--- config.mk ---
export PLATFORM = asap7
export DESIGN_NAME = axi_sync_slice_flat
export DESIGN_NICKNAME = d
export VERILOG_FILES = /design/src/rtl/axi_slice_pkg.sv /design/src/rtl/axi_inf.sv /design/src/rtl/axi_sync_fifo.sv /design/src/rtl/axi_sync_slice.sv /design/src/flat_wrapper.sv
export SDC_FILE = /design/constraint.sdc
export NUM_CORES = 1
export LEC_CHECK = 0
export BUFFER_PORTS_ARGS = -buffer_cell BUFx2_ASAP7_75t_R
export CAP_MARGIN = 40
export CORE_ASPECT_RATIO = 0.9
export CORE_MARGIN = 0.75
export CORE_UTILIZATION = 62
export CORNER = WC
export CTS_CLUSTER_SIZE = 16
export DETAILED_ROUTE_END_ITERATION = 6
export PLACE_DENSITY = 0.82
export SLEW_MARGIN = 20
export SYNTH_ARGS = -nofsm -noshare
export SYNTH_HDL_FRONTEND = slang
export SYNTH_SLANG_ARGS = --single-unit
export TNS_END_PERCENT = 30
--- constraint.sdc ---
# times in ps, capacitances in fF
create_clock -name CLK -period 710 [get_ports CLK]
set_clock_uncertainty 20 [all_clocks]
set_input_delay 35.5 -clock CLK [delete_from_list [all_inputs] [get_ports CLK]]
set_output_delay 35.5 -clock CLK [all_outputs]
set_load 1 [all_outputs]
--- src/rtl/axi_slice_pkg.sv ---
// Shared widths, channel payload structs and counter-width helper for the
// single-clock AXI buffering slice.
package axi_slice_pkg;

  localparam int ID_W    = 4;
  localparam int ADDR_W  = 32;
  localparam int LEN_W   = 8;
  localparam int BURST_W = 2;
  localparam int DATA_W  = 32;
  localparam int STRB_W  = 4;
  localparam int RESP_W  = 2;

  localparam int AX_W = ID_W + ADDR_W + LEN_W + BURST_W;
  localparam int W_W  = DATA_W + STRB_W + 1;
  localparam int B_W  = ID_W + RESP_W;
  localparam int R_W  = ID_W + DATA_W + RESP_W + 1;

  typedef struct packed {
    logic [ID_W-1:0]    id;
    logic [ADDR_W-1:0]  addr;
    logic [LEN_W-1:0]   len;
    logic [BURST_W-1:0] burst;
  } ax_t;

  typedef struct packed {
    logic [DATA_W-1:0] data;
    logic [STRB_W-1:0] strb;
    logic              last;
  } w_t;

  typedef struct packed {
    logic [ID_W-1:0]   id;
    logic [RESP_W-1:0] resp;
  } b_t;

  typedef struct packed {
    logic [ID_W-1:0]   id;
    logic [DATA_W-1:0] data;
    logic [RESP_W-1:0] resp;
    logic              last;
  } r_t;

  // Bits needed to hold the values 0..n, never less than one.
  function automatic int clog2_sat(input int n);
    int w;
    w = 1;
    while ((1 << w) <= n) w = w + 1;
    return w;
  endfunction

endpackage

--- src/rtl/axi_inf.sv ---
// AXI4 bundle. Modports are named from the slice's point of view:
// M faces an upstream master (AW/W/AR come in), S faces a downstream slave.
interface AXI_INF;
  import axi_slice_pkg::*;

  logic [ID_W-1:0]    WR_ADDR_ID;
  logic [ADDR_W-1:0]  WR_ADDR;
  logic [LEN_W-1:0]   WR_ADDR_LEN;
  logic [BURST_W-1:0] WR_ADDR_BURST;
  logic               WR_ADDR_VALID;
  logic               WR_ADDR_READY;

  logic [DATA_W-1:0]  WR_DATA;
  logic [STRB_W-1:0]  WR_STRB;
  logic               WR_DATA_LAST;
  logic               WR_DATA_VALID;
  logic               WR_DATA_READY;

  logic [ID_W-1:0]    WR_BACK_ID;
  logic [RESP_W-1:0]  WR_BACK_RESP;
  logic               WR_BACK_VALID;
  logic               WR_BACK_READY;

  logic [ID_W-1:0]    RD_ADDR_ID;
  logic [ADDR_W-1:0]  RD_ADDR;
  logic [LEN_W-1:0]   RD_ADDR_LEN;
  logic [BURST_W-1:0] RD_ADDR_BURST;
  logic               RD_ADDR_VALID;
  logic               RD_ADDR_READY;

  logic [ID_W-1:0]    RD_BACK_ID;
  logic [DATA_W-1:0]  RD_DATA;
  logic [RESP_W-1:0]  RD_DATA_RESP;
  logic               RD_DATA_LAST;
  logic               RD_DATA_VALID;
  logic               RD_DATA_READY;

  modport M (
    input  WR_ADDR_ID, WR_ADDR, WR_ADDR_LEN, WR_ADDR_BURST, WR_ADDR_VALID,
    output WR_ADDR_READY,
    input  WR_DATA, WR_STRB, WR_DATA_LAST, WR_DATA_VALID,
    output WR_DATA_READY,
    output WR_BACK_ID, WR_BACK_RESP, WR_BACK_VALID,
    input  WR_BACK_READY,
    input  RD_ADDR_ID, RD_ADDR, RD_ADDR_LEN, RD_ADDR_BURST, RD_ADDR_VALID,
    output RD_ADDR_READY,
    output RD_BACK_ID, RD_DATA, RD_DATA_RESP, RD_DATA_LAST, RD_DATA_VALID,
    input  RD_DATA_READY
  );

  modport S (
    output WR_ADDR_ID, WR_ADDR, WR_ADDR_LEN, WR_ADDR_BURST, WR_ADDR_VALID,
    input  WR_ADDR_READY,
    output WR_DATA, WR_STRB, WR_DATA_LAST, WR_DATA_VALID,
    input  WR_DATA_READY,
    input  WR_BACK_ID, WR_BACK_RESP, WR_BACK_VALID,
    output WR_BACK_READY,
    output RD_ADDR_ID, RD_ADDR, RD_ADDR_LEN, RD_ADDR_BURST, RD_ADDR_VALID,
    input  RD_ADDR_READY,
    input  RD_BACK_ID, RD_DATA, RD_DATA_RESP, RD_DATA_LAST, RD_DATA_VALID,
    output RD_DATA_READY
  );

endinterface

--- src/rtl/axi_sync_fifo.sv ---
// First-word-fall-through FIFO, 2**DEPTH_LOG2 entries. Full/empty come only
// from registered pointers, so nothing passes through combinationally.
module axi_sync_fifo #(
  parameter int WIDTH      = 8,
  parameter int DEPTH_LOG2 = 2
) (
  input  logic             CLK,
  input  logic             RST,
  input  logic             wr_en,
  input  logic [WIDTH-1:0] wr_data,
  output logic             full,
  input  logic             rd_en,
  output logic [WIDTH-1:0] rd_data,
  output logic             empty
);

  localparam int DEPTH = 1 << DEPTH_LOG2;

  logic [WIDTH-1:0]    mem [DEPTH];
  logic [DEPTH_LOG2:0] wr_ptr_q, wr_ptr_d;
  logic [DEPTH_LOG2:0] rd_ptr_q, rd_ptr_d;
  logic                push, pop;

  // Extra MSB: same index with differing wrap bit means full.
  assign full  = (wr_ptr_q[DEPTH_LOG2] != rd_ptr_q[DEPTH_LOG2]) &&
                 (wr_ptr_q[DEPTH_LOG2-1:0] == rd_ptr_q[DEPTH_LOG2-1:0]);
  assign empty = (wr_ptr_q == rd_ptr_q);

  assign push = wr_en && !full;
  assign pop  = rd_en && !empty;

  assign rd_data = mem[rd_ptr_q[DEPTH_LOG2-1:0]];

  always_comb begin
    wr_ptr_d = wr_ptr_q;
    rd_ptr_d = rd_ptr_q;
    if (push) wr_ptr_d = wr_ptr_q + {{DEPTH_LOG2{1'b0}}, 1'b1};
    if (pop)  rd_ptr_d = rd_ptr_q + {{DEPTH_LOG2{1'b0}}, 1'b1};
  end

  always_ff @(posedge CLK) begin
    if (RST) begin
      wr_ptr_q <= '0;
      rd_ptr_q <= '0;
    end else begin
      wr_ptr_q <= wr_ptr_d;
      rd_ptr_q <= rd_ptr_d;
    end
  end

  always_ff @(posedge CLK) begin
    if (push) mem[wr_ptr_q[DEPTH_LOG2-1:0]] <= wr_data;
  end

endmodule

--- src/rtl/axi_sync_slice.sv ---
// Single-clock AXI4 buffering slice: one FWFT FIFO per channel plus
// per-direction outstanding limiters. AXI_SYNC_SLICE_STATUS_EN adds status ports.
module axi_sync_slice
  import axi_slice_pkg::*;
#(
  parameter int AW_DEPTH_LOG2      = 2,
  parameter int W_DEPTH_LOG2       = 4,
  parameter int B_DEPTH_LOG2       = 2,
  parameter int AR_DEPTH_LOG2      = 2,
  parameter int R_DEPTH_LOG2       = 4,
  parameter int MAX_WR_OUTSTANDING = 4,
  parameter int MAX_RD_OUTSTANDING = 4,
  parameter int DATA_MASK          = 1
) (
  input  logic CLK,
  input  logic RST,
  AXI_INF.M    AXI_B,
  AXI_INF.S    AXI_S,
  output logic wr_cnt_err,
  output logic rd_cnt_err
`ifdef AXI_SYNC_SLICE_STATUS_EN
  ,
  output logic [4:0] fifo_empty_flag,
  output logic [7:0] wr_outstanding,
  output logic [7:0] rd_outstanding
`endif
);

  localparam int WR_CW = clog2_sat(MAX_WR_OUTSTANDING);
  localparam int RD_CW = clog2_sat(MAX_RD_OUTSTANDING);
  localparam logic [WR_CW-1:0] WR_MAX = WR_CW'(MAX_WR_OUTSTANDING);
  localparam logic [RD_CW-1:0] RD_MAX = RD_CW'(MAX_RD_OUTSTANDING);

  ax_t aw_in, aw_out, ar_in, ar_out;
  w_t  w_in, w_out, w_msk;
  b_t  b_in, b_out;
  r_t  r_in, r_out, r_msk;

  logic aw_full, aw_empty, w_full, w_empty, ar_full, ar_empty;
  logic b_full, b_empty, r_full, r_empty;
  logic aw_rdy, aw_vld, w_rdy, w_vld, ar_rdy, ar_vld;
  logic b_rdy, b_vld, r_rdy, r_vld;
  logic aw_hs, b_hs, ar_hs, rl_hs;

  logic [WR_CW-1:0] wr_cnt_q, wr_cnt_d;
  logic [RD_CW-1:0] rd_cnt_q, rd_cnt_d;
  logic             wr_cnt_err_q, wr_cnt_err_d;
  logic             rd_cnt_err_q, rd_cnt_err_d;

  // ---------------- ingress payloads ----------------
  assign aw_in = {AXI_B.WR_ADDR_ID, AXI_B.WR_ADDR, AXI_B.WR_ADDR_LEN, AXI_B.WR_ADDR_BURST};
  assign w_in  = {AXI_B.WR_DATA, AXI_B.WR_STRB, AXI_B.WR_DATA_LAST};
  assign ar_in = {AXI_B.RD_ADDR_ID, AXI_B.RD_ADDR, AXI_B.RD_ADDR_LEN, AXI_B.RD_ADDR_BURST};
  assign b_in  = {AXI_S.WR_BACK_ID, AXI_S.WR_BACK_RESP};
  assign r_in  = {AXI_S.RD_BACK_ID, AXI_S.RD_DATA, AXI_S.RD_DATA_RESP, AXI_S.RD_DATA_LAST};

  // ---------------- ready / valid ----------------
  assign aw_rdy = !RST && !aw_full && (wr_cnt_q < WR_MAX);
  assign ar_rdy = !RST && !ar_full && (rd_cnt_q < RD_MAX);
  assign w_rdy  = !RST && !w_full;
  assign b_rdy  = !RST && !b_full;
  assign r_rdy  = !RST && !r_full;

  assign aw_vld = !RST && !aw_empty;
  assign w_vld  = !RST && !w_empty;
  assign ar_vld = !RST && !ar_empty;
  assign b_vld  = !RST && !b_empty;
  assign r_vld  = !RST && !r_empty;

  assign aw_hs = AXI_B.WR_ADDR_VALID && aw_rdy;
  assign ar_hs = AXI_B.RD_ADDR_VALID && ar_rdy;
  assign b_hs  = b_vld && AXI_B.WR_BACK_READY;
  assign rl_hs = r_vld && AXI_B.RD_DATA_READY && r_out.last;

  // ---------------- channel FIFOs ----------------
  axi_sync_fifo #(.WIDTH(AX_W), .DEPTH_LOG2(AW_DEPTH_LOG2)) u_aw_fifo (
    .CLK(CLK), .RST(RST),
    .wr_en(aw_hs), .wr_data(aw_in), .full(aw_full),
    .rd_en(aw_vld && AXI_S.WR_ADDR_READY), .rd_data(aw_out), .empty(aw_empty)
  );

  axi_sync_fifo #(.WIDTH(W_W), .DEPTH_LOG2(W_DEPTH_LOG2)) u_w_fifo (
    .CLK(CLK), .RST(RST),
    .wr_en(AXI_B.WR_DATA_VALID && w_rdy), .wr_data(w_in), .full(w_full),
    .rd_en(w_vld && AXI_S.WR_DATA_READY), .rd_data(w_out), .empty(w_empty)
  );

  axi_sync_fifo #(.WIDTH(B_W), .DEPTH_LOG2(B_DEPTH_LOG2)) u_b_fifo (
    .CLK(CLK), .RST(RST),
    .wr_en(AXI_S.WR_BACK_VALID && b_rdy), .wr_data(b_in), .full(b_full),
    .rd_en(b_hs), .rd_data(b_out), .empty(b_empty)
  );

  axi_sync_fifo #(.WIDTH(AX_W), .DEPTH_LOG2(AR_DEPTH_LOG2)) u_ar_fifo (
    .CLK(CLK), .RST(RST),
    .wr_en(ar_hs), .wr_data(ar_in), .full(ar_full),
    .rd_en(ar_vld && AXI_S.RD_ADDR_READY), .rd_data(ar_out), .empty(ar_empty)
  );

  axi_sync_fifo #(.WIDTH(R_W), .DEPTH_LOG2(R_DEPTH_LOG2)) u_r_fifo (
    .CLK(CLK), .RST(RST),
    .wr_en(AXI_S.RD_DATA_VALID && r_rdy), .wr_data(r_in), .full(r_full),
    .rd_en(r_vld && AXI_B.RD_DATA_READY), .rd_data(r_out), .empty(r_empty)
  );

  // Data-carrying channels can be zeroed while idle so no stale beat leaks out.
  assign w_msk = (DATA_MASK != 0) ? (w_out & {W_W{w_vld}}) : w_out;
  assign r_msk = (DATA_MASK != 0) ? (r_out & {R_W{r_vld}}) : r_out;

  // ---------------- egress ----------------
  assign AXI_B.WR_ADDR_READY = aw_rdy;
  assign AXI_B.WR_DATA_READY = w_rdy;
  assign AXI_B.RD_ADDR_READY = ar_rdy;
  assign AXI_B.WR_BACK_VALID = b_vld;
  assign {AXI_B.WR_BACK_ID, AXI_B.WR_BACK_RESP} = b_out;
  assign AXI_B.RD_DATA_VALID = r_vld;
  assign {AXI_B.RD_BACK_ID, AXI_B.RD_DATA, AXI_B.RD_DATA_RESP, AXI_B.RD_DATA_LAST} = r_msk;

  assign AXI_S.WR_ADDR_VALID = aw_vld;
  assign {AXI_S.WR_ADDR_ID, AXI_S.WR_ADDR, AXI_S.WR_ADDR_LEN, AXI_S.WR_ADDR_BURST} = aw_out;
  assign AXI_S.WR_DATA_VALID = w_vld;
  assign {AXI_S.WR_DATA, AXI_S.WR_STRB, AXI_S.WR_DATA_LAST} = w_msk;
  assign AXI_S.RD_ADDR_VALID = ar_vld;
  assign {AXI_S.RD_ADDR_ID, AXI_S.RD_ADDR, AXI_S.RD_ADDR_LEN, AXI_S.RD_ADDR_BURST} = ar_out;
  assign AXI_S.WR_BACK_READY = b_rdy;
  assign AXI_S.RD_DATA_READY = r_rdy;

  // ---------------- outstanding limiters ----------------
  // Simultaneous issue and retire cancel; a retire with nothing pending is flagged.
  always_comb begin
    wr_cnt_d     = wr_cnt_q;
    wr_cnt_err_d = wr_cnt_err_q;
    case ({aw_hs, b_hs})
      2'b10:   wr_cnt_d = wr_cnt_q + WR_CW'(1);
      2'b01: begin
        if (wr_cnt_q == '0) wr_cnt_err_d = 1'b1;
        else                wr_cnt_d     = wr_cnt_q - WR_CW'(1);
      end
      default: ;
    endcase
  end

  always_comb begin
    rd_cnt_d     = rd_cnt_q;
    rd_cnt_err_d = rd_cnt_err_q;
    case ({ar_hs, rl_hs})
      2'b10:   rd_cnt_d = rd_cnt_q + RD_CW'(1);
      2'b01: begin
        if (rd_cnt_q == '0) rd_cnt_err_d = 1'b1;
        else                rd_cnt_d     = rd_cnt_q - RD_CW'(1);
      end
      default: ;
    endcase
  end

  always_ff @(posedge CLK) begin
    if (RST) begin
      wr_cnt_q     <= '0;
      rd_cnt_q     <= '0;
      wr_cnt_err_q <= 1'b0;
      rd_cnt_err_q <= 1'b0;
    end else begin
      wr_cnt_q     <= wr_cnt_d;
      rd_cnt_q     <= rd_cnt_d;
      wr_cnt_err_q <= wr_cnt_err_d;
      rd_cnt_err_q <= rd_cnt_err_d;
    end
  end

  assign wr_cnt_err = wr_cnt_err_q;
  assign rd_cnt_err = rd_cnt_err_q;

`ifdef AXI_SYNC_SLICE_STATUS_EN
  assign fifo_empty_flag = {aw_empty, ar_empty, w_empty, r_empty, b_empty};
  assign wr_outstanding  = 8'(wr_cnt_q);
  assign rd_outstanding  = 8'(rd_cnt_q);
`endif

endmodule

--- src/flat_wrapper.sv ---
// flat-port wrapper written by rule: the top's interface ports become plain ports
module axi_sync_slice_flat import axi_slice_pkg::*;
#(
  parameter int AW_DEPTH_LOG2      = 2,
  parameter int W_DEPTH_LOG2       = 4,
  parameter int B_DEPTH_LOG2       = 2,
  parameter int AR_DEPTH_LOG2      = 2,
  parameter int R_DEPTH_LOG2       = 4,
  parameter int MAX_WR_OUTSTANDING = 4,
  parameter int MAX_RD_OUTSTANDING = 4,
  parameter int DATA_MASK          = 1
)
  (CLK, RST, wr_cnt_err, rd_cnt_err, AXI_B_WR_ADDR_ID, AXI_B_WR_ADDR, AXI_B_WR_ADDR_LEN, AXI_B_WR_ADDR_BURST, AXI_B_WR_ADDR_VALID, AXI_B_WR_ADDR_READY, AXI_B_WR_DATA, AXI_B_WR_STRB, AXI_B_WR_DATA_LAST, AXI_B_WR_DATA_VALID, AXI_B_WR_DATA_READY, AXI_B_WR_BACK_ID, AXI_B_WR_BACK_RESP, AXI_B_WR_BACK_VALID, AXI_B_WR_BACK_READY, AXI_B_RD_ADDR_ID, AXI_B_RD_ADDR, AXI_B_RD_ADDR_LEN, AXI_B_RD_ADDR_BURST, AXI_B_RD_ADDR_VALID, AXI_B_RD_ADDR_READY, AXI_B_RD_BACK_ID, AXI_B_RD_DATA, AXI_B_RD_DATA_RESP, AXI_B_RD_DATA_LAST, AXI_B_RD_DATA_VALID, AXI_B_RD_DATA_READY, AXI_S_WR_ADDR_ID, AXI_S_WR_ADDR, AXI_S_WR_ADDR_LEN, AXI_S_WR_ADDR_BURST, AXI_S_WR_ADDR_VALID, AXI_S_WR_ADDR_READY, AXI_S_WR_DATA, AXI_S_WR_STRB, AXI_S_WR_DATA_LAST, AXI_S_WR_DATA_VALID, AXI_S_WR_DATA_READY, AXI_S_WR_BACK_ID, AXI_S_WR_BACK_RESP, AXI_S_WR_BACK_VALID, AXI_S_WR_BACK_READY, AXI_S_RD_ADDR_ID, AXI_S_RD_ADDR, AXI_S_RD_ADDR_LEN, AXI_S_RD_ADDR_BURST, AXI_S_RD_ADDR_VALID, AXI_S_RD_ADDR_READY, AXI_S_RD_BACK_ID, AXI_S_RD_DATA, AXI_S_RD_DATA_RESP, AXI_S_RD_DATA_LAST, AXI_S_RD_DATA_VALID, AXI_S_RD_DATA_READY);
  AXI_INF AXI_B_i ();
  AXI_INF AXI_S_i ();
  input  logic CLK;
  input  logic RST;
  output logic wr_cnt_err;
  output logic rd_cnt_err;
  input wire logic [$bits(AXI_B_i.WR_ADDR_ID)-1:0] AXI_B_WR_ADDR_ID;
  input wire logic [$bits(AXI_B_i.WR_ADDR)-1:0] AXI_B_WR_ADDR;
  input wire logic [$bits(AXI_B_i.WR_ADDR_LEN)-1:0] AXI_B_WR_ADDR_LEN;
  input wire logic [$bits(AXI_B_i.WR_ADDR_BURST)-1:0] AXI_B_WR_ADDR_BURST;
  input wire logic [$bits(AXI_B_i.WR_ADDR_VALID)-1:0] AXI_B_WR_ADDR_VALID;
  output wire logic [$bits(AXI_B_i.WR_ADDR_READY)-1:0] AXI_B_WR_ADDR_READY;
  input wire logic [$bits(AXI_B_i.WR_DATA)-1:0] AXI_B_WR_DATA;
  input wire logic [$bits(AXI_B_i.WR_STRB)-1:0] AXI_B_WR_STRB;
  input wire logic [$bits(AXI_B_i.WR_DATA_LAST)-1:0] AXI_B_WR_DATA_LAST;
  input wire logic [$bits(AXI_B_i.WR_DATA_VALID)-1:0] AXI_B_WR_DATA_VALID;
  output wire logic [$bits(AXI_B_i.WR_DATA_READY)-1:0] AXI_B_WR_DATA_READY;
  output wire logic [$bits(AXI_B_i.WR_BACK_ID)-1:0] AXI_B_WR_BACK_ID;
  output wire logic [$bits(AXI_B_i.WR_BACK_RESP)-1:0] AXI_B_WR_BACK_RESP;
  output wire logic [$bits(AXI_B_i.WR_BACK_VALID)-1:0] AXI_B_WR_BACK_VALID;
  input wire logic [$bits(AXI_B_i.WR_BACK_READY)-1:0] AXI_B_WR_BACK_READY;
  input wire logic [$bits(AXI_B_i.RD_ADDR_ID)-1:0] AXI_B_RD_ADDR_ID;
  input wire logic [$bits(AXI_B_i.RD_ADDR)-1:0] AXI_B_RD_ADDR;
  input wire logic [$bits(AXI_B_i.RD_ADDR_LEN)-1:0] AXI_B_RD_ADDR_LEN;
  input wire logic [$bits(AXI_B_i.RD_ADDR_BURST)-1:0] AXI_B_RD_ADDR_BURST;
  input wire logic [$bits(AXI_B_i.RD_ADDR_VALID)-1:0] AXI_B_RD_ADDR_VALID;
  output wire logic [$bits(AXI_B_i.RD_ADDR_READY)-1:0] AXI_B_RD_ADDR_READY;
  output wire logic [$bits(AXI_B_i.RD_BACK_ID)-1:0] AXI_B_RD_BACK_ID;
  output wire logic [$bits(AXI_B_i.RD_DATA)-1:0] AXI_B_RD_DATA;
  output wire logic [$bits(AXI_B_i.RD_DATA_RESP)-1:0] AXI_B_RD_DATA_RESP;
  output wire logic [$bits(AXI_B_i.RD_DATA_LAST)-1:0] AXI_B_RD_DATA_LAST;
  output wire logic [$bits(AXI_B_i.RD_DATA_VALID)-1:0] AXI_B_RD_DATA_VALID;
  input wire logic [$bits(AXI_B_i.RD_DATA_READY)-1:0] AXI_B_RD_DATA_READY;
  output wire logic [$bits(AXI_S_i.WR_ADDR_ID)-1:0] AXI_S_WR_ADDR_ID;
  output wire logic [$bits(AXI_S_i.WR_ADDR)-1:0] AXI_S_WR_ADDR;
  output wire logic [$bits(AXI_S_i.WR_ADDR_LEN)-1:0] AXI_S_WR_ADDR_LEN;
  output wire logic [$bits(AXI_S_i.WR_ADDR_BURST)-1:0] AXI_S_WR_ADDR_BURST;
  output wire logic [$bits(AXI_S_i.WR_ADDR_VALID)-1:0] AXI_S_WR_ADDR_VALID;
  input wire logic [$bits(AXI_S_i.WR_ADDR_READY)-1:0] AXI_S_WR_ADDR_READY;
  output wire logic [$bits(AXI_S_i.WR_DATA)-1:0] AXI_S_WR_DATA;
  output wire logic [$bits(AXI_S_i.WR_STRB)-1:0] AXI_S_WR_STRB;
  output wire logic [$bits(AXI_S_i.WR_DATA_LAST)-1:0] AXI_S_WR_DATA_LAST;
  output wire logic [$bits(AXI_S_i.WR_DATA_VALID)-1:0] AXI_S_WR_DATA_VALID;
  input wire logic [$bits(AXI_S_i.WR_DATA_READY)-1:0] AXI_S_WR_DATA_READY;
  input wire logic [$bits(AXI_S_i.WR_BACK_ID)-1:0] AXI_S_WR_BACK_ID;
  input wire logic [$bits(AXI_S_i.WR_BACK_RESP)-1:0] AXI_S_WR_BACK_RESP;
  input wire logic [$bits(AXI_S_i.WR_BACK_VALID)-1:0] AXI_S_WR_BACK_VALID;
  output wire logic [$bits(AXI_S_i.WR_BACK_READY)-1:0] AXI_S_WR_BACK_READY;
  output wire logic [$bits(AXI_S_i.RD_ADDR_ID)-1:0] AXI_S_RD_ADDR_ID;
  output wire logic [$bits(AXI_S_i.RD_ADDR)-1:0] AXI_S_RD_ADDR;
  output wire logic [$bits(AXI_S_i.RD_ADDR_LEN)-1:0] AXI_S_RD_ADDR_LEN;
  output wire logic [$bits(AXI_S_i.RD_ADDR_BURST)-1:0] AXI_S_RD_ADDR_BURST;
  output wire logic [$bits(AXI_S_i.RD_ADDR_VALID)-1:0] AXI_S_RD_ADDR_VALID;
  input wire logic [$bits(AXI_S_i.RD_ADDR_READY)-1:0] AXI_S_RD_ADDR_READY;
  input wire logic [$bits(AXI_S_i.RD_BACK_ID)-1:0] AXI_S_RD_BACK_ID;
  input wire logic [$bits(AXI_S_i.RD_DATA)-1:0] AXI_S_RD_DATA;
  input wire logic [$bits(AXI_S_i.RD_DATA_RESP)-1:0] AXI_S_RD_DATA_RESP;
  input wire logic [$bits(AXI_S_i.RD_DATA_LAST)-1:0] AXI_S_RD_DATA_LAST;
  input wire logic [$bits(AXI_S_i.RD_DATA_VALID)-1:0] AXI_S_RD_DATA_VALID;
  output wire logic [$bits(AXI_S_i.RD_DATA_READY)-1:0] AXI_S_RD_DATA_READY;
  assign AXI_B_i.WR_ADDR_ID = AXI_B_WR_ADDR_ID;
  assign AXI_B_i.WR_ADDR = AXI_B_WR_ADDR;
  assign AXI_B_i.WR_ADDR_LEN = AXI_B_WR_ADDR_LEN;
  assign AXI_B_i.WR_ADDR_BURST = AXI_B_WR_ADDR_BURST;
  assign AXI_B_i.WR_ADDR_VALID = AXI_B_WR_ADDR_VALID;
  assign AXI_B_WR_ADDR_READY = AXI_B_i.WR_ADDR_READY;
  assign AXI_B_i.WR_DATA = AXI_B_WR_DATA;
  assign AXI_B_i.WR_STRB = AXI_B_WR_STRB;
  assign AXI_B_i.WR_DATA_LAST = AXI_B_WR_DATA_LAST;
  assign AXI_B_i.WR_DATA_VALID = AXI_B_WR_DATA_VALID;
  assign AXI_B_WR_DATA_READY = AXI_B_i.WR_DATA_READY;
  assign AXI_B_WR_BACK_ID = AXI_B_i.WR_BACK_ID;
  assign AXI_B_WR_BACK_RESP = AXI_B_i.WR_BACK_RESP;
  assign AXI_B_WR_BACK_VALID = AXI_B_i.WR_BACK_VALID;
  assign AXI_B_i.WR_BACK_READY = AXI_B_WR_BACK_READY;
  assign AXI_B_i.RD_ADDR_ID = AXI_B_RD_ADDR_ID;
  assign AXI_B_i.RD_ADDR = AXI_B_RD_ADDR;
  assign AXI_B_i.RD_ADDR_LEN = AXI_B_RD_ADDR_LEN;
  assign AXI_B_i.RD_ADDR_BURST = AXI_B_RD_ADDR_BURST;
  assign AXI_B_i.RD_ADDR_VALID = AXI_B_RD_ADDR_VALID;
  assign AXI_B_RD_ADDR_READY = AXI_B_i.RD_ADDR_READY;
  assign AXI_B_RD_BACK_ID = AXI_B_i.RD_BACK_ID;
  assign AXI_B_RD_DATA = AXI_B_i.RD_DATA;
  assign AXI_B_RD_DATA_RESP = AXI_B_i.RD_DATA_RESP;
  assign AXI_B_RD_DATA_LAST = AXI_B_i.RD_DATA_LAST;
  assign AXI_B_RD_DATA_VALID = AXI_B_i.RD_DATA_VALID;
  assign AXI_B_i.RD_DATA_READY = AXI_B_RD_DATA_READY;
  assign AXI_S_WR_ADDR_ID = AXI_S_i.WR_ADDR_ID;
  assign AXI_S_WR_ADDR = AXI_S_i.WR_ADDR;
  assign AXI_S_WR_ADDR_LEN = AXI_S_i.WR_ADDR_LEN;
  assign AXI_S_WR_ADDR_BURST = AXI_S_i.WR_ADDR_BURST;
  assign AXI_S_WR_ADDR_VALID = AXI_S_i.WR_ADDR_VALID;
  assign AXI_S_i.WR_ADDR_READY = AXI_S_WR_ADDR_READY;
  assign AXI_S_WR_DATA = AXI_S_i.WR_DATA;
  assign AXI_S_WR_STRB = AXI_S_i.WR_STRB;
  assign AXI_S_WR_DATA_LAST = AXI_S_i.WR_DATA_LAST;
  assign AXI_S_WR_DATA_VALID = AXI_S_i.WR_DATA_VALID;
  assign AXI_S_i.WR_DATA_READY = AXI_S_WR_DATA_READY;
  assign AXI_S_i.WR_BACK_ID = AXI_S_WR_BACK_ID;
  assign AXI_S_i.WR_BACK_RESP = AXI_S_WR_BACK_RESP;
  assign AXI_S_i.WR_BACK_VALID = AXI_S_WR_BACK_VALID;
  assign AXI_S_WR_BACK_READY = AXI_S_i.WR_BACK_READY;
  assign AXI_S_RD_ADDR_ID = AXI_S_i.RD_ADDR_ID;
  assign AXI_S_RD_ADDR = AXI_S_i.RD_ADDR;
  assign AXI_S_RD_ADDR_LEN = AXI_S_i.RD_ADDR_LEN;
  assign AXI_S_RD_ADDR_BURST = AXI_S_i.RD_ADDR_BURST;
  assign AXI_S_RD_ADDR_VALID = AXI_S_i.RD_ADDR_VALID;
  assign AXI_S_i.RD_ADDR_READY = AXI_S_RD_ADDR_READY;
  assign AXI_S_i.RD_BACK_ID = AXI_S_RD_BACK_ID;
  assign AXI_S_i.RD_DATA = AXI_S_RD_DATA;
  assign AXI_S_i.RD_DATA_RESP = AXI_S_RD_DATA_RESP;
  assign AXI_S_i.RD_DATA_LAST = AXI_S_RD_DATA_LAST;
  assign AXI_S_i.RD_DATA_VALID = AXI_S_RD_DATA_VALID;
  assign AXI_S_RD_DATA_READY = AXI_S_i.RD_DATA_READY;
  axi_sync_slice #(.AW_DEPTH_LOG2(AW_DEPTH_LOG2), .W_DEPTH_LOG2(W_DEPTH_LOG2), .B_DEPTH_LOG2(B_DEPTH_LOG2), .AR_DEPTH_LOG2(AR_DEPTH_LOG2), .R_DEPTH_LOG2(R_DEPTH_LOG2), .MAX_WR_OUTSTANDING(MAX_WR_OUTSTANDING), .MAX_RD_OUTSTANDING(MAX_RD_OUTSTANDING), .DATA_MASK(DATA_MASK)) u_core (.CLK(CLK), .RST(RST), .AXI_B(AXI_B_i), .AXI_S(AXI_S_i), .wr_cnt_err(wr_cnt_err), .rd_cnt_err(rd_cnt_err));
endmodule
==> flow_summary.json, run 1 <==
{
  "cp.arrival_ps": 642,
  "vias": 79300,
  "min_delay_path_depth": 5,
  "grt_max_degree": 126,
  "finalCriticalPeriod_ps": 698,
  "die_w_um": 46.2,
  "worstHoldStart": "AXI_B_WR_DATA[18]",
  "holdPathEnd": "u_core.u_w_fifo.mem[2][23]$_DFFE_PP_",
  "cts_buffers": 114,
  "comb_power_share_pct": 18.2,
  "cap_violations": 0,
  "top_layer_used": "M7",
  "endpoint_kind": "output pin",
  "initial_utilization_pct": 62.5,
  "rsz0062_at_grt": "yes",
  "total_power_mw": 6.13,
  "multi_input_area_um2": 528,
  "clkTransAtPathRegs_ps": 20,
  "fp.coreArea_um2": 1790,
  "relSlewSlack_pct": 8.23,
  "final_common_cell": "DFFHQNx1",
  "p_per_area_nw_per_um2": 4980,
  "die-area_um2": 1930,
  "clk_path_buf_depth": 3,
  "setup_viol": 0,
  "synth_area_um2": 1120,
  "dieHeight_um": 41.8,
  "final_layout_size_suffix_gt1_share_pct": 27.9,
  "final_cell_mix": "DFFHQNx1, NOR2x1, AO21x1",
  "rr_worst_depth": 9,
  "nNetsFinal": 9941,
  "ys.warnings.count": 1,
  "p_leak_nw": 15700,
  "r2r_start": "u_core.u_aw_fifo.wr_ptr_q[0]$_SDFFE_PP0P_",
  "wl_m4_um": 2920,
  "status": "finished, final reports clean",
  "p_sw_share_pct": 23.4,
  "synth_nets": 9158,
  "first_pass_iters": 6,
  "regArea_um2": 487,
  "critPathLaunchType": "register",
  "crit_type": "register to output pin",
  "area_delta_synth_final_pct": 10.2,
  "grt_pass1_wl_um": 37400,
  "ys_types": 35,
  "drt-total-wl_um": 24200,
  "grt-ovfl-total": 0,
  "diodes": 0,
  "grt.total_usage_pct": 14.6,
  "worstReg2RegEnd": "u_core.u_aw_fifo.mem[0][1]$_DFFE_PP_",
  "synthCells": 8972,
  "holdCritPathClass": "primary input to register",
  "gp_congestion": 0.570,
  "io_pins": 372,
  "drc": 0,
  "fillers": 7999,
  "required_ps": 655,
  "drtAntennaViolNets": 0,
  "timing.final.crit_share_pct": 98.3,
  "synth_ff_type": "DFFHQNx1",
  "seq_power_share_pct": 47.6,
  "wl_m2_um": 8650,
  "power.share.clock_pct": 34.2,
  "tns_ps": 0,
  "wl_per_cell_um": 2.38,
  "layout.cells.non_filler": 10200,
  "reg2reg_slack_ps": 54,
  "drv_slew": 0,
  "rows": 148,
  "vias_per_cell": 7.79,
  "power_switching_mw": 1.43,
  "cp_max_fo": 53,
  "cts_tree": "done",
  "wl_m3_um": 12000,
  "power.internal_mw": 4.68,
  "clock_latency_ps": 145,
  "async_flop_share_pct": 0,
  "cts_htree_levels": 3,
  "finalHoldViolCount": 0,
  "max_freq_mhz": 1430,
  "place_inst": 9160,
  "drt_iter0_drc": 1966,
  "root_buffer": "BUFx16f",
  "place_hpwl_um": 13800,
  "worst_pin_slew_ps": 294,
  "synth.avg_cell_area_um2": 0.124,
  "grt_pass1_vias": 71800,
  "yosysSeqAreaShare_pct": 43.6,
  "synth-seq-cells": 1668,
  "cts.sinks": 1668,
  "irDropWorstVdd_mv": 3.05,
  "portBuffers": 371
}
power by group through the flow:
stage	combinational (mW)	sequential (mW)	clock, mW
3_3_place_gp	0.978	2.97	0
2_1_floorplan	0.860	2.95	0
5_1_grt	1.17	2.93	2.17
4_1_cts	1.10	2.91	2.10
3_5_place_dp	0.992	2.97	0
6_report	1.12	2.91	2.10
through the flow:
step	util (%)	instance area, um2	hold WS, ps	setup slack, ps
after floorplan	-	1120	28.2	170
after global placement	62.2	1110	60.6	104
after detailed placement	62.2	1110	60.9	94.9
after CTS	68.8	1230	0.0353	-7.41
after global routing	68.9	1230	6.11	-10.5
final	68.9	1230	15.8	12.1
registers in the layout, summed over array words and instances, names as in the netlist, 5 cells and up, named ones only:
| register | cells |
|---|---|
| u_core.u_w_fifo.mem | 592 |
| u_core.u_aw_fifo.mem | 184 |
| u_core.u_w_fifo.wr_ptr_q | 5 |
| u_core.u_b_fifo.mem | 24 |
| u_core.u_ar_fifo.mem | 184 |
| u_core.u_r_fifo.rd_ptr_q | 5 |
| u_core.u_r_fifo.wr_ptr_q | 5 |
| u_core.u_r_fifo.mem | 624 |
| u_core.u_w_fifo.rd_ptr_q | 5 |
synth_stat cells, types with 26 or more instances:
cell      count  area [um2]
NAND2x1     823        72.0
OA21x2      180        18.4
NOR2x1     1623         142
OR3x1       317        27.7
BUFx2       575        41.9
BUFx6f       35        5.10
OA211x2     713        83.2
DFFHQNx1   1668         486
BUFx4f       32        3.73
AND3x1      207        18.1
BUFx3       100        8.75
INVx1       843        36.9
AO21x1     1570         137
AND2x2       26        2.27
AO21x2      144        14.7
layout make-up:
class	count	area share, %
multi-input combinational	5692	42.9
sequential	1668	39.6
timing repair buffer	1433	9.18
clock buffer	163	4.35
inverter	846	3.03
tap	371	0.879
clock inverter	5	0.109
cell families after synthesis:
kind of cell              after synthesis  synth area share, %
xor gates and xnor gates               40                0.584
buffers and inverters                1612                 9.18
DFF                                  1668                 43.6
AOI/OAI and AO/OA                    2619                 22.8
and+or+nand+nor                      3033                 23.8
critical path: stages, from the launching register on:
cell      delay [ps]
DFFHQNx3         103
BUFx6f            50
BUFx10            70
NAND2x1           25
OA211x2           62
OR3x1             52
AND3x1            29
OA21x2            39
BUFx2             33
layer usage:
metal	vias to the layer above	track usage (%)
M1	30800	-
M2	42600	34.7
M3	5387	31.0
M4	561	2.65
M5	4	2.38
M6	2	0
M7	-	0
worst max path at each step:
stage                                                 to  slack (ps)  cells past startpoint                                startpoint
finish                                 AXI_S_WR_DATA[13]          12                      8                                  register
floorplan           u_core.u_r_fifo.mem[3][18]$_DFFE_PP_         170                      9  u_core.u_r_fifo.wr_ptr_q[1]$_SDFFE_PP0P_
detailed placement  u_core.u_r_fifo.mem[1][29]$_DFFE_PP_          95                      8  u_core.u_r_fifo.rd_ptr_q[0]$_SDFFE_PP0P_
global route                           AXI_B_RD_DATA[29]         -10                      7                                  register
CTS                                    AXI_S_WR_DATA[10]          -7                      6  u_core.u_w_fifo.wr_ptr_q[4]$_SDFFE_PP0P_
global placement    u_core.u_r_fifo.mem[1][28]$_DFFE_PP_         104                      8  u_core.u_r_fifo.rd_ptr_q[0]$_SDFFE_PP0P_
timing repair:
| item | 4_1_cts | 5_1_grt |
|---|---|---|
| setup buffers | 5 | 3 |
| endpoints found under the hold margin | 1659 | 0 |
| gates resized for setup | 34 | 19 |
| endpoints found under the setup margin | 71 | 65 |
| hold buffers | 840 | 0 |
| pin swaps | 0 | 1 |
(Power assumes the default switching activity.)
==> run 2, diff against run 1 <==
--- a/config.mk
+++ b/config.mk
@@ -5,15 +5,17 @@
 export SDC_FILE = /design/constraint.sdc
 export NUM_CORES = 1
 export LEC_CHECK = 0
+export ABC_AREA = 1
 export BUFFER_PORTS_ARGS = -buffer_cell BUFx2_ASAP7_75t_R
 export CAP_MARGIN = 40
 export CORE_ASPECT_RATIO = 0.9
 export CORE_MARGIN = 0.75
-export CORE_UTILIZATION = 62
+export CORE_UTILIZATION = 65
 export CORNER = WC
 export CTS_CLUSTER_SIZE = 16
 export DETAILED_ROUTE_END_ITERATION = 6
-export PLACE_DENSITY = 0.82
+export GPL_ROUTABILITY_DRIVEN = 0
+export PLACE_DENSITY = 0.86
 export SLEW_MARGIN = 20
 export SYNTH_ARGS = -nofsm -noshare
 export SYNTH_HDL_FRONTEND = slang
==> constraint.sdc (replaced) <==
# times in ps, capacitances in fF
create_clock -name CLK -period 840 [get_ports CLK]
set_clock_uncertainty 20 [all_clocks]
set_input_delay 42 -clock CLK [delete_from_list [all_inputs] [get_ports CLK]]
set_output_delay 42 -clock CLK [all_outputs]
set_load 1 [all_outputs]
==> run 2 against run 1 <==
- the run now ends with slew limit unresolved
- first-iteration DRC count down 12%
- critical endpoint is now AXI_S_WR_DATA[12]
- core utilization up 3.2 points
- area after synthesis down 3.8%
- register-to-register slack better by 69 ps
- combinational power down 31%
- cell count down 9.0%
- clock-buffer cell count up 15
- critical path type unchanged
==> flow_summary.json, run 2 <==
{
  "cts.sinks": 1668,
  "yosysSeqAreaShare_pct": 45.3,
  "worst_pin_slew_ps": 378,
  "wl_m2_um": 8050,
  "synth-seq-cells": 1668,
  "setup_ws_ps": 19.0,
  "place_inst": 8266,
  "synth_ff_type": "DFFHQNx1",
  "grt_pass1_wl_um": 36900,
  "synth_area_leaders": "DFFHQNx1, AO21x1, OA21x2",
  "required_ps": 778,
  "io_pins": 372,
  "cap_violations": 0,
  "p_per_area_nw_per_um2": 4150,
  "die_w_um": 44.4,
  "final_util_pct": 72.0,
  "synthCells": 8123,
  "wl_per_cell_um": 2.56,
  "wl_m3_um": 12000,
  "fillers": 7149,
  "grt_pass1_vias": 70300,
  "drt-total-wl_um": 23700,
  "cts_htree_levels": 3,
  "ys.warnings.count": 1,
  "drv_slew": 55,
  "total_power_mw": 4.91,
  "finalCriticalPeriod_ps": 821,
  "area_delta_synth_final_pct": 10.1,
  "synth_common_cells": "AO21x1, DFFHQNx1, NAND2x1",
  "place_hpwl_um": 12900,
  "final_layout_size_suffix_gt1_share_pct": 32.9,
  "rsz0062_at_grt": "no",
  "clkTransAtPathRegs_ps": 21,
  "rr_worst_depth": 10,
  "regArea_um2": 487,
  "clk_path_buf_depth": 3,
  "die-area_um2": 1780,
  "ys_types": 31,
  "drt_iter0_drc": 1732,
  "irDropWorstVdd_mv": 4.89,
  "rows": 142,
  "vias": 76900,
  "netlist.area_leader.share_pct": 45.3,
  "final_common_cell": "AO21x1",
  "diodes": 0,
  "setup_viol": 0,
  "dieHeight_um": 40.1,
  "placed_area_um2": 1070,
  "tns_ps": 0,
  "cts_setup_buffers": 0,
  "timing.final.crit_share_pct": 97.7,
  "status": "complete, but fails checks",
  "r2r_start": "u_core.u_aw_fifo.rd_ptr_q[0]$_SDFFE_PP0P_",
  "layout.cells.non_filler": 9259,
  "fp.coreArea_um2": 1640,
  "final_cell_mix": "AO21x1, DFFHQNx1, NAND2x1",
  "cts_tree": "done",
  "endpoint_kind": "output pin",
  "p_leak_nw": 16200,
  "portBuffers": 371,
  "first_pass_iters": 7,
  "root_buffer": "BUFx16f",
  "grt-ovfl-total": 0,
  "grt.total_usage_pct": 15.6,
  "clock_latency_ps": 143,
  "multi_input_area_um2": 522,
  "synth.most_common_cell": "AO21x1",
  "wl_m4_um": 2990,
  "violations": "slew limit",
  "drtAntennaViolNets": 0,
  "postLayoutCellArea_um2": 1180,
  "crit_type": "register to output pin",
  "nNetsFinal": 9025,
  "max_freq_mhz": 1220,
  "async_flop_share_pct": 0,
  "initial_utilization_pct": 65.5,
  "reg2reg_slack_ps": 123,
  "yosys.area.top_type": "DFFHQNx1",
  "cp_max_fo": 96,
  "synth_area_um2": 1070,
  "synth_nets": 8309,
  "largest_reg_flops": 624,
  "worstReg2RegEnd": "u_core.u_aw_fifo.mem[1][40]$_DFFE_PP_",
  "cp.arrival_ps": 759,
  "critPathLaunchType": "register",
  "pre_cts_slack_ps": 165,
  "vias_per_cell": 8.31,
  "top_layer_used": "M6",
  "holdCritPathClass": "primary input to register",
  "synth.avg_cell_area_um2": 0.132,
  "finalHoldViolCount": 0,
  "endpoint": "AXI_S_WR_DATA[12]",
  "drc": 0,
  "cts_buffers": 114,
  "relSlewSlack_pct": -18.1,
  "whs_ps": 13.2,
  "grt_max_degree": 110
}
==> run 2: cell types whose count changed in the layout (fill, tap and decap cells not counted), sizes merged, moves of 308 or more <==
cell | before | now
OA21 | 180 | 1156
INV | 849 | 62
OA211 | 713 | 0
NOR2 | 1626 | 509
NAND2 | 824 | 1317
AO21 | 1714 | 2147
OR3 | 318 | 10
==> run 2: power by group <==
part	switching (mW)	internal [mW]	total (mW)
combinational	0.312	0.456	0.777
sequential	0.139	2.19	2.34
clock	0.648	1.14	1.79
total	1.10	3.79	4.91
==> run 2: worst min-delay path by stage <==
stage	startpoint	to	slack, ps	depth (start not counted)
after detailed placement	AXI_B_RD_ADDR[29]	u_core.u_ar_fifo.mem[0][39]$_DFFE_PP_	67	2
after global placement	AXI_B_RD_ADDR_LEN[2]	u_core.u_ar_fifo.mem[1][4]$_DFFE_PP_	67	2
after global routing	AXI_S_RD_DATA[30]	u_core.u_r_fifo.mem[1][33]$_DFFE_PP_	5	4
after CTS	AXI_S_RD_DATA[22]	u_core.u_r_fifo.mem[6][25]$_DFFE_PP_	0.07	4
after floorplan	AXI_B_WR_DATA[5]	u_core.u_w_fifo.mem[7][10]$_DFFE_PP_	35	1
final	AXI_S_RD_DATA[30]	u_core.u_r_fifo.mem[1][33]$_DFFE_PP_	13	4
==> run 2: kinds of logic after synthesis <==
logic type / after synthesis / share of synthesized area [%]
xor+xnor: 24 / 0.361
compound gates: 3560 / 31.3
buf+inv: 806 / 6.14
simple gates: 2065 / 17.0
flops: 1668 / 45.3
==> run 2: metal layers <==
metal	GRT usage, %	vias up
M1	-	29000
M2	36.4	41600
M3	33.1	5687
M4	3.17	658
M5	2.89	8
M6	0	0
M7	0	-
==> run 2: worst max-delay path, stage by stage, from the launching register on <==
cell	delay [ps]
DFFHQNx3	164
BUFx6f	70
AO21x1	71
AO21x1	34
AND2x2	29
AO32x1	48
AO21x1	42
AOI21x1	22
BUFx2	35
==> run 2: final cells by class <==
class / instances / share of cell area (%)
Multi-Input combinational cell: 5649 / 44.1
Tap cell: 356 / 0.878
Sequential cell: 1668 / 41.1
Clock buffer: 178 / 4.68
Timing Repair Buffer: 1345 / 8.86
Clock inverter: 2 / 0.0419
Inverter: 61 / 0.263
==> run 2: repair_timing <==
item | CTS | global route
hold buffers | 807 | 0
resized for setup | 0 | 2
endpoints found under the setup margin | 0 | 6
hold endpoints to repair | 1660 | 0
==> run 3, diff against run 2 <==
==> constraint.sdc (replaced) <==
# times in ps, capacitances in fF
create_clock -name CLK -period 1020 [get_ports CLK]
set_clock_uncertainty 20 [all_clocks]
set_input_delay 51 -clock CLK [delete_from_list [all_inputs] [get_ports CLK]]
set_output_delay 51 -clock CLK [all_outputs]
set_load 1 [all_outputs]
==> run 3 against run 2 <==
- the run now ends clean
- cell area down 0.40%
- clock power down 18%
- core utilization down 0.29 points
- routed wire length down 0.50%
- via count down 0.68%
- register-to-register slack better by 120 ps
- cell count down 0.83%
- critical path depth up 3
- sequential share of layout area up 0.16 points
- global-route usage down 0.13 points
- setup slack better by 8.5 ps
- largest cell class unchanged
- largest power group unchanged
==> flow_summary.json, run 3 (synthesis results as in run 2) <==
{
  "status": "finished, final reports clean",
  "portBuffers": 371,
  "wl_m2_um": 8080,
  "cts_buffers": 114,
  "required_ps": 949,
  "crit_type": "register to output pin",
  "cp_num_buf_inv": 5,
  "drt-total-wl_um": 23600,
  "die-area_um2": 1780,
  "largest_reg_flops": 624,
  "final_util_pct": 71.8,
  "grt.total_usage_pct": 15.4,
  "wl_m3_um": 11900,
  "cp_cell_sequence": "INVx5, BUFx5, BUFx16f, BUFx16f, AO21x1, AO21x1, AND2x2, AO32x1, AO21x1, AOI21x1, BUFx2",
  "cp_common_cell": "AO21x1",
  "finalHoldViolCount": 0,
  "io_pins": 372,
  "nNetsFinal": 8953,
  "clk_path_buf_depth": 3,
  "drv_slew": 0,
  "wl_m4_um": 2860,
  "wl_per_cell_um": 2.57,
  "rows": 142,
  "rsz0062_at_grt": "no",
  "drt_iter0_drc": 1617,
  "worst_pin_slew_ps": 297,
  "finalCriticalPeriod_ps": 993,
  "first_pass_iters": 6,
  "p_per_area_nw_per_um2": 3420,
  "holdCritPathClass": "primary input to register",
  "cp_max_fo": 57,
  "final_common_cell": "AO21x1",
  "critPathLaunchType": "register",
  "place_inst": 8223,
  "vias": 76400,
  "place_hpwl_um": 12400,
  "dieHeight_um": 40.1,
  "relSlewSlack_pct": 7.24,
  "timing.final.crit_share_pct": 97.3,
  "endpoint_kind": "output pin",
  "grt-ovfl-total": 0,
  "fp.coreArea_um2": 1640,
  "clock_latency_ps": 143,
  "grt_pass1_vias": 69800,
  "drtAntennaViolNets": 0,
  "area_delta_synth_final_pct": 9.64,
  "max_freq_mhz": 1010,
  "grt_max_degree": 97,
  "diodes": 0,
  "layout.cells.non_filler": 9182,
  "cts_tree": "done",
  "cts_htree_levels": 3,
  "setup_viol": 0,
  "vias_per_cell": 8.32,
  "tns_ps": 0,
  "path_delay_family": "buffers and inverters",
  "die_w_um": 44.4,
  "crit_slowest_cell": "DFFHQNx3",
  "p_leak_nw": 16200,
  "cts.sinks": 1668,
  "drc": 0,
  "grt_pass1_wl_um": 36500,
  "cap_violations": 0,
  "clkTransAtPathRegs_ps": 20,
  "final_layout_size_suffix_gt1_share_pct": 32.3,
  "slowest_delay_ps": 177,
  "irDropWorstVdd_mv": 3.44,
  "root_buffer": "BUFx16f",
  "final_cell_mix": "AO21x1, DFFHQNx1, NAND2x1",
  "initial_utilization_pct": 65.5,
  "cp.arrival_ps": 922
}
-- run 3: metrics by stage --
step	worst slack [ps]	hold slack, ps	total power, mW	cell area, um2
after CTS	39.9	0.102	4.01	1170
after floorplan	455	43.7	2.44	1070
after global placement	208	70.4	2.52	1060
final	27.5	6.60	4.03	1180
after global routing	2.82	3.56	4.11	1180
after detailed placement	213	72.2	2.53	1060
-- run 3: worst min-delay path, stage by stage --
cell and delay, ps:
BUFx2 20, BUFx2 39, INVx2 41, OA21x2 37
-- run 3: repair_timing --
item                                     CTS  global route
endpoints found under the setup margin     0             2
hold endpoints to repair                1646             0
gates resized for setup                    0             1
setup buffers                              0             0
hold buffers                             763             0
-- run 3: layer usage --
layer | global-route usage, % | part of all wire [%]
M2 | 36.0 | 34
M3 | 33.0 | 51
M4 | 3.00 | 12
M5 | 3.01 | 3.0
M6 | 0 | 0.0085
M7 | 0 | 0.013
-- run 3: power breakdown --
group          switching [mW]  leakage, nW  internal [mW]  total [mW]
clock network           0.539         1200          0.925        1.46
logic                   0.253         9490          0.374       0.636
registers               0.115         5460           1.81        1.93
-- run 3: path summary, 6_finish.rpt --
path | end | slack (ps) | startpoint | cells after the start
min | u_core.wr_cnt_err$_SDFFE_PP0P_ | 7 | RST | 4
max reg2reg | u_core.u_r_fifo.mem[7][38]$_DFFE_PP_ | 245 | u_core.u_r_fifo.wr_ptr_q[1]$_SDFFE_PP0P_ | 12
min reg2reg | u_core.u_w_fifo.wr_ptr_q[4]$_SDFFE_PP0P_ | 73 | u_core.u_w_fifo.wr_ptr_q[4]$_SDFFE_PP0P_ | 1
max | AXI_B_RD_DATA[22] | 27 | register | 11
-- run 3: layout make-up --
cell class              instances  area, um2
flip-flops and latches       1668        487
multi-input cells            5649        522
repair buffers               1273        100
fillers                      7289        464
clock inverters                 6       1.53
clock buffers                 169       53.9
inverters                      61       3.09
well taps                     356       10.4
